<file path="config.mk">
export PLATFORM = ihp-sg13g2
export DESIGN_NAME = alarm_poll_initiator
export DESIGN_NICKNAME = d
export VERILOG_FILES = /design/src/rtl/alarm_link_pkg.sv /design/src/rtl/alarm_poll_initiator_rx.sv /design/src/rtl/alarm_poll_initiator.sv
export SDC_FILE = /design/constraint.sdc
export NUM_CORES = 1
export LEC_CHECK = 0
export BUFFER_PORTS_ARGS = -buffer_cell sg13g2_buf_4
export CORE_ASPECT_RATIO = 0.6
export CORE_UTILIZATION = 35
export DETAILED_ROUTE_END_ITERATION = 6
export PLACE_DENSITY = 0.51
export REMOVE_ABC_BUFFERS = 1
export SKIP_LAST_GASP = 1
export SLEW_MARGIN = 20
export SYNTH_ARGS = -nofsm -noshare
export SYNTH_HDL_FRONTEND = slang
export SYNTH_SLANG_ARGS = --single-unit
</file>
<file path="constraint.sdc">
create_clock -name clk -period 1.3 [get_ports clk]
set_input_delay 0.065 -clock clk [delete_from_list [all_inputs] [get_ports clk]]
set_output_delay 0.065 -clock clk [all_outputs]
set_load 0.1 [all_outputs]
</file>
<file path="src/rtl/alarm_link_pkg.sv">
// Shared definitions for the alarm-panel serial link initiator.
// Holds the FSM encodings, the frame length and the baud divider helper.
package alarm_link_pkg;

  // Initiator command/response states
  typedef enum logic [1:0] {
    ST_IDLE = 2'd0,
    ST_SEND = 2'd1,
    ST_WAIT = 2'd2
  } state_e;

  // Receive sampler phases
  typedef enum logic [1:0] {
    RX_IDLE  = 2'd0,
    RX_START = 2'd1,
    RX_DATA  = 2'd2
  } rx_phase_e;

  // start + 8 data + stop
  localparam int FRAME_BITS = 10;

  // Clocks per serial bit, integer-truncated
  function automatic int bit_cycles(
    input int clk_freq,
    input int baud
  );
    return clk_freq / baud;
  endfunction

endpackage

</file>
<file path="src/rtl/alarm_poll_initiator_rx.sv">
// 8N1 receive sampler: 2-FF synchronizer, start-bit glitch check, bit sampling.
// Ports: clk_i, rst_i, rxd_i in; byte_done_o, byte_data_o, stop_ok_o, rx_active_o out.
module serial_rx_sampler
  import alarm_link_pkg::*;
#(
  parameter int BIT_CYCLES = 16
) (
  input  logic       clk_i,
  input  logic       rst_i,
  input  logic       rxd_i,
  output logic       byte_done_o,
  output logic [7:0] byte_data_o,
  output logic       stop_ok_o,
  output logic       rx_active_o
);

  localparam int CW = $clog2(BIT_CYCLES);
  localparam logic [CW-1:0] LAST = CW'(BIT_CYCLES - 1);
  localparam logic [CW-1:0] HALF = CW'(BIT_CYCLES / 2 - 1);

  logic [1:0]    sync_q;
  logic          prev_q;
  rx_phase_e     phase_q;
  logic [CW-1:0] cnt_q;
  logic [3:0]    idx_q;
  logic [7:0]    shift_q;
  logic          done_q;
  logic          stop_q;

  logic rx_s;
  assign rx_s = sync_q[1];

  always_ff @(posedge clk_i) begin
    if (rst_i) begin
      sync_q  <= 2'b11;
      prev_q  <= 1'b1;
      phase_q <= RX_IDLE;
      cnt_q   <= '0;
      idx_q   <= '0;
      shift_q <= '0;
      done_q  <= 1'b0;
      stop_q  <= 1'b0;
    end else begin
      sync_q <= {sync_q[0], rxd_i};
      prev_q <= rx_s;
      done_q <= 1'b0;
      unique case (phase_q)
        RX_IDLE: begin
          if (prev_q && !rx_s) begin
            phase_q <= RX_START;
            cnt_q   <= '0;
          end
        end
        RX_START: begin
          // Mid start bit: line back high means a glitch
          if (cnt_q == HALF) begin
            cnt_q <= '0;
            idx_q <= '0;
            if (rx_s) begin
              phase_q <= RX_IDLE;
            end else begin
              phase_q <= RX_DATA;
            end
          end else begin
            cnt_q <= cnt_q + 1'b1;
          end
        end
        RX_DATA: begin
          if (cnt_q == LAST) begin
            cnt_q <= '0;
            if (idx_q == 4'd8) begin
              // Stop sample; free for the next start edge
              done_q  <= 1'b1;
              stop_q  <= rx_s;
              phase_q <= RX_IDLE;
            end else begin
              shift_q <= {rx_s, shift_q[7:1]};
              idx_q   <= idx_q + 4'd1;
            end
          end else begin
            cnt_q <= cnt_q + 1'b1;
          end
        end
        default: phase_q <= RX_IDLE;
      endcase
    end
  end

  assign byte_done_o = done_q;
  assign byte_data_o = shift_q;
  assign stop_ok_o   = stop_q;
  assign rx_active_o = (phase_q != RX_IDLE);

endmodule

</file>
<file path="src/rtl/alarm_poll_initiator.sv">
// Host-side initiator: sends one 8N1 command byte, then awaits one response.
// Ports: cmd_* in, rsp_*/rx_stray/busy out, TxD out, RxD in (async).
module alarm_poll_initiator
  import alarm_link_pkg::*;
#(
  parameter int CLK_FREQ       = 25000000,
  parameter int BAUD           = 115200,
  parameter int TIMEOUT_CYCLES = 50000
) (
  input  logic       clk,
  input  logic       rst,
  input  logic       cmd_valid,
  output logic       cmd_ready,
  input  logic [7:0] cmd_data,
  output logic       rsp_valid,
  output logic [7:0] rsp_data,
  output logic       rsp_timeout,
  output logic       rsp_error,
  output logic       rx_stray,
  output logic       busy,
  output logic       TxD,
  input  logic       RxD
);

  localparam int BIT_CYCLES = bit_cycles(CLK_FREQ, BAUD);
  localparam int BW = $clog2(BIT_CYCLES);
  localparam int TW = $clog2(TIMEOUT_CYCLES + 1);
  localparam logic [BW-1:0] BLAST = BW'(BIT_CYCLES - 1);
  localparam logic [TW-1:0] TLAST = TW'(TIMEOUT_CYCLES - 1);
  localparam logic [3:0] LAST_BIT = 4'(FRAME_BITS - 1);

  logic       byte_done;
  logic [7:0] byte_data;
  logic       stop_ok;
  logic       rx_active;

  serial_rx_sampler #(
    .BIT_CYCLES(BIT_CYCLES)
  ) u_rx (
    .clk_i      (clk),
    .rst_i      (rst),
    .rxd_i      (RxD),
    .byte_done_o(byte_done),
    .byte_data_o(byte_data),
    .stop_ok_o  (stop_ok),
    .rx_active_o(rx_active)
  );

  state_e                state_q;
  logic                  txd_q;
  logic [FRAME_BITS-1:0] frame_q;
  logic [BW-1:0]         bcnt_q;
  logic [3:0]            bidx_q;
  logic [TW-1:0]         tmo_q;
  logic                  pend_q;
  logic                  pend_ok_q;
  logic [7:0]            pend_data_q;
  logic [7:0]            rsp_data_q;
  logic                  rsp_valid_q;
  logic                  rsp_timeout_q;
  logic                  rsp_error_q;
  logic                  rx_stray_q;

  // A byte finishing on this very edge overrides an older stored result
  logic       fin_ok;
  logic [7:0] fin_data;
  assign fin_ok   = byte_done ? stop_ok : pend_ok_q;
  assign fin_data = byte_done ? byte_data : pend_data_q;

  always_ff @(posedge clk) begin
    if (rst) begin
      state_q       <= ST_IDLE;
      txd_q         <= 1'b1;
      frame_q       <= '1;
      bcnt_q        <= '0;
      bidx_q        <= '0;
      tmo_q         <= '0;
      pend_q        <= 1'b0;
      pend_ok_q     <= 1'b0;
      pend_data_q   <= 8'h00;
      rsp_data_q    <= 8'h00;
      rsp_valid_q   <= 1'b0;
      rsp_timeout_q <= 1'b0;
      rsp_error_q   <= 1'b0;
      rx_stray_q    <= 1'b0;
    end else begin
      rsp_valid_q   <= 1'b0;
      rsp_timeout_q <= 1'b0;
      rsp_error_q   <= 1'b0;
      rx_stray_q    <= 1'b0;
      unique case (state_q)
        ST_IDLE: begin
          if (byte_done) begin
            rx_stray_q <= 1'b1;
          end
          if (cmd_valid) begin
            state_q <= ST_SEND;
            frame_q <= {1'b1, cmd_data, 1'b0};
            txd_q   <= 1'b0;
            bcnt_q  <= '0;
            bidx_q  <= '0;
            pend_q  <= 1'b0;
          end
        end
        ST_SEND: begin
          // Early answer: hold it until our frame is out
          if (byte_done) begin
            pend_q      <= 1'b1;
            pend_ok_q   <= stop_ok;
            pend_data_q <= byte_data;
          end
          if (bcnt_q == BLAST) begin
            bcnt_q <= '0;
            if (bidx_q == LAST_BIT) begin
              txd_q <= 1'b1;
              tmo_q <= '0;
              if (pend_q || byte_done) begin
                state_q <= ST_IDLE;
                pend_q  <= 1'b0;
                if (fin_ok) begin
                  rsp_data_q  <= fin_data;
                  rsp_valid_q <= 1'b1;
                end else begin
                  rsp_error_q <= 1'b1;
                end
              end else begin
                state_q <= ST_WAIT;
              end
            end else begin
              bidx_q  <= bidx_q + 4'd1;
              frame_q <= {1'b1, frame_q[FRAME_BITS-1:1]};
              txd_q   <= frame_q[1];
            end
          end else begin
            bcnt_q <= bcnt_q + 1'b1;
          end
        end
        ST_WAIT: begin
          if (byte_done) begin
            state_q <= ST_IDLE;
            if (stop_ok) begin
              rsp_data_q  <= byte_data;
              rsp_valid_q <= 1'b1;
            end else begin
              rsp_error_q <= 1'b1;
            end
          end else if (!rx_active) begin
            // Frozen while a response byte is in flight
            if (tmo_q == TLAST) begin
              state_q       <= ST_IDLE;
              rsp_timeout_q <= 1'b1;
            end else begin
              tmo_q <= tmo_q + 1'b1;
            end
          end
        end
        default: state_q <= ST_IDLE;
      endcase
    end
  end

  assign cmd_ready   = (state_q == ST_IDLE);
  assign busy        = (state_q != ST_IDLE);
  assign TxD         = txd_q;
  assign rsp_valid   = rsp_valid_q;
  assign rsp_data    = rsp_data_q;
  assign rsp_timeout = rsp_timeout_q;
  assign rsp_error   = rsp_error_q;
  assign rx_stray    = rx_stray_q;

endmodule

</file>
==> out/summary.json, run 1 <==
{
  "number_of_antenna_violations_at_the_first_check_in_global_routing": {"value": 0},
  "critPathCaptureType": {"value": "flop"},
  "timing.critical_path.from_type": {"value": "flop"},
  "detail-route-antenna-nets": {"value": 0},
  "postSynthAreaPerCell": {"value": 16.6, "unit": "µm²"},
  "cp_common_cell": {"value": "buf_8"},
  "power_frac_comb": {"value": 4.1, "unit": "%"},
  "areaGrowthSynthToFinish": {"value": 32.3, "unit": "%"},
  "ys_ff_latch": {"value": 88},
  "synthXorXnorAreaFrac": {"value": 4.83, "unit": "%"},
  "mappedNetlistArea": {"value": 8120, "unit": "µm²"},
  "period_share": {"value": 104, "unit": "%"},
  "first_pass_iters": {"value": 4},
  "grt_start_max_net_pins": {"value": 17},
  "worst_skew_pair.late_latency": {"value": 290, "unit": "ps"},
  "number_of_failing_setup_endpoints_in_the_final_timing_report": {"value": 10},
  "req_time_crit_path": {"value": 1480, "unit": "ps"},
  "die_w": {"value": 232, "unit": "µm"},
  "complex_gate_fraction_of_the_synthesized_area": {"value": 8.72, "unit": "%"},
  "power.static_leakage": {"value": 777, "unit": "nW"},
  "finalWorstPathRequiredPeriod": {"value": 1350, "unit": "ps"},
  "post-route-cell-area": {"value": 10700, "unit": "µm²"},
  "maxCapViolCount": {"value": 0},
  "drt_drc_violations_left": {"value": 0},
  "final_cell_mix": {"value": "dfrbpq_1 (88), tiehi (88), buf_1 (74)"},
  "failed_checks": {"value": "fanout limit, setup timing"},
  "rsz0062_at_grt": {"value": "true"},
  "fp.dieArea": {"value": 35400, "unit": "µm²"},
  "initialDrtViolationCount": {"value": 132},
  "synth_cells": {"value": 488},
  "clk_transition_reported_paths": {"value": 30, "unit": "ps"},
  "wl_per_cell": {"value": 19.5, "unit": "µm"},
  "clock-root-buffer": {"value": "buf_8"},
  "routed_via_count_divided_by_cell_count": {"value": 5.20},
  "post_route_hold_slack": {"value": 22.9, "unit": "ps"},
  "result_of_the_run": {"value": "complete, but fails checks"},
  "ys_types": {"value": 30},
  "clock_tree.buffer_depth": {"value": 2},
  "worst_pin_slew": {"value": 270, "unit": "ps"},
  "utilization": {"value": 48.2, "unit": "%"},
  "vias_in_the_first_global_route": {"value": 3967},
  "power_switching": {"value": 1.05, "unit": "mW"},
  "placed_cells_incl_taps": {"value": 660},
  "p_seq_share": {"value": 55.3, "unit": "%"},
  "category_of_the_most_critical_setup_path": {"value": "reg2reg"},
  "tritoncts_num_sinks": {"value": 88},
  "critical_path.cell_chain": {"value": "and2_2, nand4_1, buf_4, buf_1, buf_8, o21ai_1, a21oi_2, buf_8, mux2_1, and2_1"},
  "ys_seq_area_share": {"value": 53.1, "unit": "%"},
  "post_dp_cell_area": {"value": 9600, "unit": "µm²"},
  "initial_util": {"value": 36.5, "unit": "%"},
  "cellInternalPower": {"value": 5.65, "unit": "mW"},
  "dp.final_hpwl": {"value": 10600, "unit": "µm"},
  "synth.mux.area_fraction": {"value": 4.02, "unit": "%"},
  "grt_first_pass_wirelength": {"value": 23300, "unit": "µm"},
  "layout-drive-gt1-share": {"value": 11.3, "unit": "%"},
  "finalWorstSetupSlack": {"value": -48.5, "unit": "ps"},
  "min-delay-path-class": {"value": "in2reg"},
  "fin_total_pwr": {"value": 6.69, "unit": "mW"},
  "dr_vias": {"value": 3664},
  "nets": {"value": 711},
  "cts_buffers": {"value": 17},
  "num_rows": {"value": 30},
  "combinational_family_with_the_most_area_after_synthesis": {"value": "simple AND/OR/NAND/NOR gates"},
  "globalRouteTotalUtil": {"value": 5.51, "unit": "%"},
  "diodes_inserted": {"value": 0},
  "fmaxAchievable": {"value": 0.742, "unit": "GHz"},
  "worst_path_max_delay_cell": {"value": "dfrbpq_1"},
  "ir_worst_vdd": {"value": 6.82, "unit": "mV"},
  "yosys_warnings": {"value": 1},
  "maxSlewViolCount": {"value": 0},
  "wl": {"value": 13800, "unit": "µm"},
  "stdcell_count": {"value": 705},
  "crit_arrival": {"value": 1530, "unit": "ps"},
  "worst_path_largest_cell_delay": {"value": 180, "unit": "ps"},
  "drv_fanout": {"value": 1},
  "die_height": {"value": 153, "unit": "µm"},
  "floorplan.tapcells": {"value": 0},
  "fp.coreArea": {"value": 22300, "unit": "µm²"},
  "clock_power_share": {"value": 40.6, "unit": "%"},
  "critical_path_peak_fanout": {"value": 8},
  "globalRoute.totalOverflow": {"value": 0},
  "floorplan.io_pins": {"value": 27},
  "hold_viol_final": {"value": 0},
  "synth_simple_gate_area_share": {"value": 25.0, "unit": "%"},
  "pwr_dens": {"value": 624, "unit": "nW/µm²"},
  "swShare": {"value": 15.6, "unit": "%"},
  "timing.max_slew.rel_slack": {"value": 89.2, "unit": "%"},
  "timing.clock.skew": {"value": 5.94, "unit": "ps"},
  "tritoncts": {"value": "built"},
  "placement.io_buffers": {"value": 26},
  "cts.htree.levels": {"value": 4},
  "globalplace.congestion": {"value": 0.457}
}
-- Yosys cell counts --
library cell | n | area [µm²]
a221oi_1 | 7 | 102
dfrbpq_1 | 88 | 4310
nor2b_1 | 13 | 118
tiehi | 1 | 7.26
nand2_1 | 70 | 508
xor2_1 | 24 | 348
nand3_1 | 18 | 163
and2_1 | 21 | 191
nor2_1 | 46 | 334
buf_4 | 3 | 43.5
nor4_1 | 8 | 87.1
nand4_1 | 11 | 120
and3_1 | 2 | 25.4
nand2b_1 | 12 | 109
buf_2 | 4 | 36.3
or2_1 | 10 | 90.7
mux2_1 | 18 | 327
a21oi_1 | 41 | 372
xnor2_1 | 3 | 43.5
nor2_2 | 2 | 21.8
nand3b_1 | 3 | 38.1
or4_1 | 1 | 14.5
and4_1 | 1 | 14.5
inv_1 | 11 | 59.9
buf_8 | 1 | 23.6
nor3_1 | 13 | 118
o21ai_1 | 21 | 191
buf_1 | 25 | 181
or3_1 | 6 | 76.2
a22oi_1 | 4 | 43.4
-- layout make-up --
type | count | area [µm²]
clock buffers | 17 | 749
clock inverters | 8 | 43.5
fillers | 1321 | 11500
inverters | 11 | 59.9
multi-input cells | 355 | 3490
flip-flops and latches | 88 | 4310
tie cells | 88 | 639
repair buffers | 138 | 1440
-- what timing repair did --
action	4_1_cts	5_1_grt
pin swaps	8	7
setup buffers	6	6
setup endpoints to repair	23	46
endpoints found under the hold margin	9	0
resized for setup	5	15
hold buffers	9	0
-- worst max-delay path: cells and delay by family, from the launching register on --
| kind | cells | cell delay (ps) |
|---|---|---|
| AOI/OAI and AO/OA | 2 | 230 |
| buffers and inverters | 4 | 390 |
| DFF | 1 | 180 |
| muxes | 1 | 130 |
| and+or+nand+nor | 3 | 300 |
-- path summary, 6_finish.rpt --
path,from,endpoint,slack (ps),cells past startpoint
hold / removal,rst,rsp_error$_SDFF_PP0_,20,3
hold reg to reg,u_rx.sync_q[0]$_SDFF_PP1_,u_rx.sync_q[1]$_SDFF_PP1_,280,1
setup reg to reg,bcnt_q[3]$_SDFFE_PP0P_,rsp_data[6]$_SDFFE_PP0P_,-50,10
setup / recovery,bcnt_q[3]$_SDFFE_PP0P_,rsp_data[6]$_SDFFE_PP0P_,-50,10
-- cells by family after synthesis --
logic type	after synthesis
AND/OR/NAND/NOR	237
buffers and inverters	44
other	1
XOR/XNOR	27
AO/OA/AOI/OAI	73
multiplexers	18
flip-flops	88
-- per-layer routing --
metal / vias to the layer above / routed length [µm] / track usage (%)
Metal2: 1578 / 6860 / 12.4
Metal4: 5 / 97 / 0
Metal3: 30 / 6790 / 9.90
Metal5: - / 26 / 0
Metal1: 2051 / - / -
-- registers in the layout, indices dropped and copies added (netlist names), 2 cells and up --
name,count
frame_q,8
u_rx.sync_q,2
u_rx.phase_q,2
bcnt_q,8
pend_data_q,8
state_q,2
tmo_q,16
u_rx.idx_q,4
rsp_data,8
bidx_q,4
u_rx.byte_data_o,8
u_rx.cnt_q,8
-- power groups by stage --
stage,Combinational (mW),Sequential (mW),Clock (mW)
after floorplan,0.135,3.74,0
after global placement,0.253,3.73,0
after detailed placement,0.253,3.73,0
after CTS,0.271,3.70,2.78
after global routing,0.313,3.70,2.87
final,0.277,3.70,2.72
-- through the flow --
step	setup slack, ps	setup TNS, ps
3_3_place_gp	-23.3	-73.0
3_5_place_dp	-57.0	-407
4_1_cts	-20.5	-64.5
5_1_grt	-137	-2980
2_1_floorplan	-500	-10860
6_report	-48.5	-345
Power figures use the tool's default switching activity.
==> run 2: changes to the inputs <==
--- a/config.mk
+++ b/config.mk
@@ -10,6 +10,7 @@
 export CORE_UTILIZATION = 35
 export DETAILED_ROUTE_END_ITERATION = 6
 export PLACE_DENSITY = 0.51
+export RECOVER_POWER = 25
 export REMOVE_ABC_BUFFERS = 1
 export SKIP_LAST_GASP = 1
 export SLEW_MARGIN = 20
==> constraint.sdc (replaced) <==
create_clock -name clk -period 1.1 [get_ports clk]
set_input_delay 0.055 -clock clk [delete_from_list [all_inputs] [get_ports clk]]
set_output_delay 0.055 -clock clk [all_outputs]
set_load 0.1 [all_outputs]
==> run 2 against run 1 <==
The run still ends with fanout limit, setup timing unresolved; critical endpoint is now tmo_q[2]$_SDFFE_PP0P_; die area unchanged; largest cell class unchanged; clock power rose by 19%; critical path depth down 1; register-to-register slack got worse by 190 ps; first-iteration DRC count grew 23%; sequential power increased by 18%.
==> out/summary.json, run 2 (synthesis results as in run 1) <==
{
  "ir_worst_vdd": {"value": 11.9, "unit": "mV"},
  "number_of_antenna_violations_at_the_first_check_in_global_routing": {"value": 0},
  "vias_in_the_first_global_route": {"value": 4147},
  "min-delay-path-class": {"value": "in2reg"},
  "globalRoute.totalOverflow": {"value": 0},
  "layout.area.seq": {"value": 4320, "unit": "µm²"},
  "maxSlewViolCount": {"value": 0},
  "dp.final_hpwl": {"value": 11200, "unit": "µm"},
  "metal4WireLength": {"value": 200, "unit": "µm"},
  "initialDrtViolationCount": {"value": 163},
  "reg2regPathDepth": {"value": 9},
  "clock_tree.buffer_depth": {"value": 2},
  "timing.max_slew.rel_slack": {"value": 82.8, "unit": "%"},
  "post_dp_cell_area": {"value": 9910, "unit": "µm²"},
  "fmaxAchievable": {"value": 0.747, "unit": "GHz"},
  "metal3_length": {"value": 7130, "unit": "µm"},
  "largest-register": {"value": "tmo_q"},
  "first_pass_iters": {"value": 4},
  "path_buf_inv": {"value": 3},
  "maxCapViolCount": {"value": 0},
  "failed_checks": {"value": "fanout limit, setup timing"},
  "timing.critical_path.from": {"value": "bcnt_q[7]$_SDFFE_PP0P_"},
  "number_of_failing_setup_endpoints_in_the_final_timing_report": {"value": 63},
  "placed_cells_incl_taps": {"value": 695},
  "worst_path_max_delay_cell": {"value": "dfrbpq_1"},
  "timing.hold.worst_endpoint": {"value": "frame_q[1]$_SDFFE_PP1P_"},
  "post-route-cell-area": {"value": 11700, "unit": "µm²"},
  "drt_drc_violations_left": {"value": 0},
  "crit_arrival": {"value": 1500, "unit": "ps"},
  "grt_first_pass_wirelength": {"value": 24900, "unit": "µm"},
  "fp.dieArea": {"value": 35400, "unit": "µm²"},
  "timing.critical_path.from_type": {"value": "flop"},
  "cts_buffers": {"value": 17},
  "hp-start": {"value": "cmd_data[0]"},
  "grt_start_max_net_pins": {"value": 17},
  "largest_register_ff_count": {"value": 16},
  "critical_path.cell_chain": {"value": "and2_1, nand4_1, buf_2, o21ai_1, buf_2, buf_8, nand4_1, xor2_1, nor2_1"},
  "routed_via_count_divided_by_cell_count": {"value": 5.16},
  "top_layer_used": {"value": "Metal4"},
  "dr_vias": {"value": 3928},
  "floorplan.io_pins": {"value": 27},
  "worst_path_largest_cell_delay": {"value": 180, "unit": "ps"},
  "fp.coreArea": {"value": 22300, "unit": "µm²"},
  "worst_skew_pair.late_latency": {"value": 300, "unit": "ps"},
  "worst_r2r_startpoint": {"value": "bcnt_q[7]$_SDFFE_PP0P_"},
  "result_of_the_run": {"value": "complete, but fails checks"},
  "detail_route.wirelength.metal2": {"value": 7930, "unit": "µm"},
  "path_delay_family": {"value": "simple AND/OR/NAND/NOR gates"},
  "num_rows": {"value": 30},
  "hold_path_depth": {"value": 4},
  "finalWorstPathRequiredPeriod": {"value": 1340, "unit": "ps"},
  "fin_total_pwr": {"value": 8.05, "unit": "mW"},
  "tritoncts_num_sinks": {"value": 88},
  "fillCellCount": {"value": 1281},
  "areaGrowthSynthToFinish": {"value": 44.4, "unit": "%"},
  "drv_fanout": {"value": 1},
  "initial_util": {"value": 36.5, "unit": "%"},
  "clk_transition_reported_paths": {"value": 30, "unit": "ps"},
  "diodes_inserted": {"value": 0},
  "cts.htree.levels": {"value": 4},
  "nets": {"value": 767},
  "globalRouteTotalUtil": {"value": 5.94, "unit": "%"},
  "regToRegEndpoint": {"value": "tmo_q[2]$_SDFFE_PP0P_"},
  "period_share": {"value": 122, "unit": "%"},
  "timing.clock.skew": {"value": 5.72, "unit": "ps"},
  "finalWorstSetupSlack": {"value": -239, "unit": "ps"},
  "most_frequent_standard_cell_in_the_layout_excluding_fill_and_tap_cells": {"value": "buf_1"},
  "die_w": {"value": 232, "unit": "µm"},
  "stdcell_count": {"value": 761},
  "die_height": {"value": 153, "unit": "µm"},
  "critical_path_peak_fanout": {"value": 5},
  "pwr_dens": {"value": 687, "unit": "nW/µm²"},
  "category_of_the_most_critical_setup_path": {"value": "reg2reg"},
  "pre_cts_ws": {"value": -257, "unit": "ps"},
  "layout-drive-gt1-share": {"value": 19.8, "unit": "%"},
  "placement.io_buffers": {"value": 26},
  "multi_input_combinational_cell_area": {"value": 3740, "unit": "µm²"},
  "rsz0062_at_grt": {"value": "true"},
  "critPathCaptureType": {"value": "flop"},
  "req_time_crit_path": {"value": 1260, "unit": "ps"},
  "final_cell_mix": {"value": "buf_1 (115), tiehi (88), dfrbpq_1 (82)"},
  "power.static_leakage": {"value": 730, "unit": "nW"},
  "wl_per_cell": {"value": 20.1, "unit": "µm"},
  "tritoncts": {"value": "built"},
  "hold_viol_final": {"value": 0},
  "globalplace.congestion": {"value": 0.458},
  "detail-route-antenna-nets": {"value": 0},
  "fin_tns_setup": {"value": -7800, "unit": "ps"},
  "worst_pin_slew": {"value": 431, "unit": "ps"},
  "floorplan.tapcells": {"value": 0},
  "reg2reg_slack": {"value": -240, "unit": "ps"},
  "wl": {"value": 15300, "unit": "µm"},
  "clock-root-buffer": {"value": "buf_8"}
}
[run 2: cell count changes in the layout (fill, tap and decap cells not counted), moves of 16 or more]
cell	delta
buf_1	+41
nand2_1	-18
nand2_2	+18
a21oi_1	-16
a21oi_2	+16
buf_8	+16
[run 2: metrics by stage]
stage               util (%)  hold slack [ps]
finish                  52.6             91.6
global route            52.6             91.4
CTS                     50.5             76.4
detailed placement      44.5              230
global placement        44.5              228
floorplan                  -              108
[run 2: worst register-to-register path, stage by stage (launching register included)]
cell and delay (ps):
dfrbpq_1 180, and2_1 90, nand4_1 130, buf_2 120
o21ai_1 120, buf_2 150, buf_8 90, nand4_1 110
xor2_1 130, nor2_1 80
[run 2: layer usage]
metal / vias up / global-route usage (%)
Metal1: 2169 / -
Metal2: 1718 / 13.9
Metal3: 41 / 10.2
Metal4: 0 / 0.0124
Metal5: - / 0
[run 2: layout make-up]
| type | instances | share of cell area (%) |
|---|---|---|
| Clock buffer | 17 | 6.39 |
| Clock inverter | 8 | 0.372 |
| Inverter | 11 | 0.526 |
| Multi-Input combinational cell | 355 | 31.9 |
| Sequential cell | 88 | 36.9 |
| Tie cell | 88 | 5.45 |
| Timing Repair Buffer | 194 | 18.5 |
[run 2: worst max-delay path by stage]
stage / to / depth (start not counted)
5_1_grt: tmo_q[14]$_SDFFE_PP0P_ / 9
6_report: tmo_q[2]$_SDFFE_PP0P_ / 9
4_1_cts: tmo_q[12]$_SDFFE_PP0P_ / 9
2_1_floorplan: tmo_q[15]$_SDFFE_PP0P_ / 6
3_5_place_dp: tmo_q[2]$_SDFFE_PP0P_ / 9
3_3_place_gp: tmo_q[1]$_SDFFE_PP0P_ / 8
[run 2: what timing repair did]
action,in CTS,in global routing
setup buffers,27,14
hold buffers,10,0
setup endpoints to repair,68,82
pin swaps,37,42
resized for setup,39,66
hold endpoints to repair,13,0
[run 2: power by group]
part	internal [mW]	total [mW]	switching (mW)
Combinational	0.215	0.448	0.234
Sequential	4.35	4.37	0.0176
Clock	2.20	3.23	1.03
==> run 3: changes to the inputs <==
--- a/config.mk
+++ b/config.mk
@@ -6,7 +6,7 @@
 export NUM_CORES = 1
 export LEC_CHECK = 0
 export BUFFER_PORTS_ARGS = -buffer_cell sg13g2_buf_4
-export CORE_ASPECT_RATIO = 0.6
+export CORE_ASPECT_RATIO = 0.9
 export CORE_UTILIZATION = 35
 export DETAILED_ROUTE_END_ITERATION = 6
 export PLACE_DENSITY = 0.51
==> run 3 against run 2 <==
The flow still finishes with violations (fanout limit, setup timing); die area shrank 0.94%; global-route usage is 0.27 points lower; worst hold slack gained 14 ps; core utilization shrank 1.3 points; final area decreased by 2.2%; wire length decreased by 6.9%; power down 1.2%; sequential cell count unchanged; clock-buffer cell count stayed put; largest power group unchanged; non-clock buffer count fell by 6.
==> out/summary.json, run 3 (synthesis results as in run 1) <==
{
  "rsz0062_at_grt": {"value": "true"},
  "clk_transition_reported_paths": {"value": 30, "unit": "ps"},
  "failed_checks": {"value": "fanout limit, setup timing"},
  "req_time_crit_path": {"value": 1270, "unit": "ps"},
  "die_height": {"value": 179, "unit": "µm"},
  "globalplace.congestion": {"value": 0.461},
  "diodes_inserted": {"value": 0},
  "drv_fanout": {"value": 1},
  "maxCapViolCount": {"value": 0},
  "worst_skew_pair.late_latency": {"value": 290, "unit": "ps"},
  "clock_tree.buffer_depth": {"value": 2},
  "worst_r2r_startpoint": {"value": "bcnt_q[3]$_SDFFE_PP0P_"},
  "metal3_length": {"value": 6210, "unit": "µm"},
  "timing.critical_path.from_type": {"value": "flop"},
  "worst_pin_slew": {"value": 423, "unit": "ps"},
  "placement.io_buffers": {"value": 26},
  "metal4WireLength": {"value": 127, "unit": "µm"},
  "die_w": {"value": 196, "unit": "µm"},
  "period_share": {"value": 119, "unit": "%"},
  "finalWorstPathRequiredPeriod": {"value": 1310, "unit": "ps"},
  "layout-drive-gt1-share": {"value": 18.4, "unit": "%"},
  "worst_path_max_delay_cell": {"value": "dfrbpq_2"},
  "hp-start": {"value": "cmd_data[0]"},
  "largest_register_ff_count": {"value": 16},
  "tritoncts": {"value": "built"},
  "cts.htree.levels": {"value": 4},
  "wl": {"value": 14200, "unit": "µm"},
  "ir_worst_vdd": {"value": 9.63, "unit": "mV"},
  "power.static_leakage": {"value": 739, "unit": "nW"},
  "min-delay-path-class": {"value": "in2reg"},
  "grt_first_pass_wirelength": {"value": 23500, "unit": "µm"},
  "category_of_the_most_critical_setup_path": {"value": "reg2reg"},
  "drt_drc_violations_left": {"value": 0},
  "floorplan.tapcells": {"value": 0},
  "maxSlewViolCount": {"value": 0},
  "pwr_dens": {"value": 694, "unit": "nW/µm²"},
  "finalWorstSetupSlack": {"value": -213, "unit": "ps"},
  "num_rows": {"value": 37},
  "dr_vias": {"value": 3760},
  "hold_path_depth": {"value": 4},
  "reg2regPathDepth": {"value": 9},
  "path_buf_inv": {"value": 3},
  "regToRegEndpoint": {"value": "tmo_q[7]$_SDFFE_PP0P_"},
  "largest-register": {"value": "tmo_q"},
  "fmaxAchievable": {"value": 0.761, "unit": "GHz"},
  "initial_util": {"value": 36.3, "unit": "%"},
  "path_delay_family": {"value": "simple AND/OR/NAND/NOR gates"},
  "first_pass_iters": {"value": 4},
  "areaGrowthSynthToFinish": {"value": 41.3, "unit": "%"},
  "crit_arrival": {"value": 1480, "unit": "ps"},
  "critical_path_peak_fanout": {"value": 6},
  "timing.hold.worst_endpoint": {"value": "frame_q[1]$_SDFFE_PP1P_"},
  "reg2reg_slack": {"value": -210, "unit": "ps"},
  "hold_viol_final": {"value": 0},
  "layout.area.seq": {"value": 4320, "unit": "µm²"},
  "routed_via_count_divided_by_cell_count": {"value": 4.98},
  "cts_buffers": {"value": 17},
  "multi_input_combinational_cell_area": {"value": 3750, "unit": "µm²"},
  "vias_in_the_first_global_route": {"value": 4035},
  "globalRouteTotalUtil": {"value": 5.67, "unit": "%"},
  "wl_per_cell": {"value": 18.8, "unit": "µm"},
  "fin_total_pwr": {"value": 7.95, "unit": "mW"},
  "detail_route.wirelength.metal2": {"value": 7870, "unit": "µm"},
  "floorplan.io_pins": {"value": 27},
  "pre_cts_ws": {"value": -240, "unit": "ps"},
  "nets": {"value": 761},
  "fp.dieArea": {"value": 35100, "unit": "µm²"},
  "critPathCaptureType": {"value": "flop"},
  "fillCellCount": {"value": 1321},
  "globalRoute.totalOverflow": {"value": 0},
  "clock-root-buffer": {"value": "buf_8"},
  "worst_path_largest_cell_delay": {"value": 180, "unit": "ps"},
  "final_cell_mix": {"value": "buf_1 (119), tiehi (88), dfrbpq_1 (84)"},
  "dp.final_hpwl": {"value": 10600, "unit": "µm"},
  "critical_path.cell_chain": {"value": "and2_1, nand4_1, buf_4, o21ai_1, buf_2, nand3_1, buf_1, xor2_1, nor2_1"},
  "most_frequent_standard_cell_in_the_layout_excluding_fill_and_tap_cells": {"value": "buf_1"},
  "tritoncts_num_sinks": {"value": 88},
  "timing.clock.skew": {"value": 7.40, "unit": "ps"},
  "timing.max_slew.rel_slack": {"value": 83.1, "unit": "%"},
  "initialDrtViolationCount": {"value": 138},
  "grt_start_max_net_pins": {"value": 17},
  "number_of_antenna_violations_at_the_first_check_in_global_routing": {"value": 0},
  "result_of_the_run": {"value": "complete, but fails checks"},
  "detail-route-antenna-nets": {"value": 0},
  "number_of_failing_setup_endpoints_in_the_final_timing_report": {"value": 59},
  "fp.coreArea": {"value": 22400, "unit": "µm²"},
  "top_layer_used": {"value": "Metal4"}
}
[run 3: cell count changes in the layout (fill, tap and decap cells not counted), sizes merged]
cell  previous run  this run
buf            201       195
[run 3: layout make-up]
type	count	share of cell area (%)
clock buffers	17	6.53
clock inverters	8	0.380
inverters	11	0.522
multi-input cells	355	32.7
flip-flops and latches	88	37.7
tie cells	88	5.57
repair buffers	188	16.6
[run 3: report_power, final]
| part | total [mW] | switching (mW) | internal [mW] |
|---|---|---|---|
| Combinational | 0.389 | 0.218 | 0.171 |
| Clock | 3.19 | 0.999 | 2.20 |
| Sequential | 4.37 | 0.0173 | 4.35 |
[run 3: worst max path at each step]
| stage | start | endpoint | cells past startpoint |
|---|---|---|---|
| after floorplan | bcnt_q[3]$_SDFFE_PP0P_ | tmo_q[15]$_SDFFE_PP0P_ | 6 |
| after global routing | bcnt_q[3]$_SDFFE_PP0P_ | tmo_q[7]$_SDFFE_PP0P_ | 9 |
| final | bcnt_q[3]$_SDFFE_PP0P_ | tmo_q[7]$_SDFFE_PP0P_ | 9 |
| after global placement | bcnt_q[3]$_SDFFE_PP0P_ | tmo_q[8]$_SDFFE_PP0P_ | 9 |
| after CTS | bcnt_q[3]$_SDFFE_PP0P_ | tmo_q[8]$_SDFFE_PP0P_ | 9 |
| after detailed placement | bcnt_q[3]$_SDFFE_PP0P_ | tmo_q[8]$_SDFFE_PP0P_ | 9 |
[run 3: stage by stage]
step	hold WS [ps]	TNS (ps)	instances	utilization, %	area (µm²)
6_report	105	-6750	755	51.3	11500
2_1_floorplan	108	-19920	542	-	8460
4_1_cts	65.0	-5530	748	50.1	11200
3_5_place_dp	222	-6970	692	44.4	9930
5_1_grt	120	-12370	755	51.3	11500
3_3_place_gp	220	-7490	692	44.4	9930
[run 3: layer usage]
layer / GRT usage, % / vias up
Metal5: 0 / -
Metal3: 9.46 / 23
Metal1: - / 2157
Metal2: 13.7 / 1580
Metal4: 0 / 0
[run 3: timing repair]
| item | CTS | global route |
|---|---|---|
| pin swaps | 30 | 44 |
| resized for setup | 26 | 55 |
| setup buffers | 23 | 13 |
| endpoints found under the hold margin | 11 | 0 |
| hold buffers | 10 | 0 |
| endpoints found under the setup margin | 60 | 78 |
[run 3: worst register-to-register path: stages, from the launching register on]
cell      delay, ps
dfrbpq_2        180
and2_1          100
nand4_1         120
buf_4           110
o21ai_1         140
buf_2           150
nand3_1         130
buf_1           110
xor2_1          100
nor2_1           50
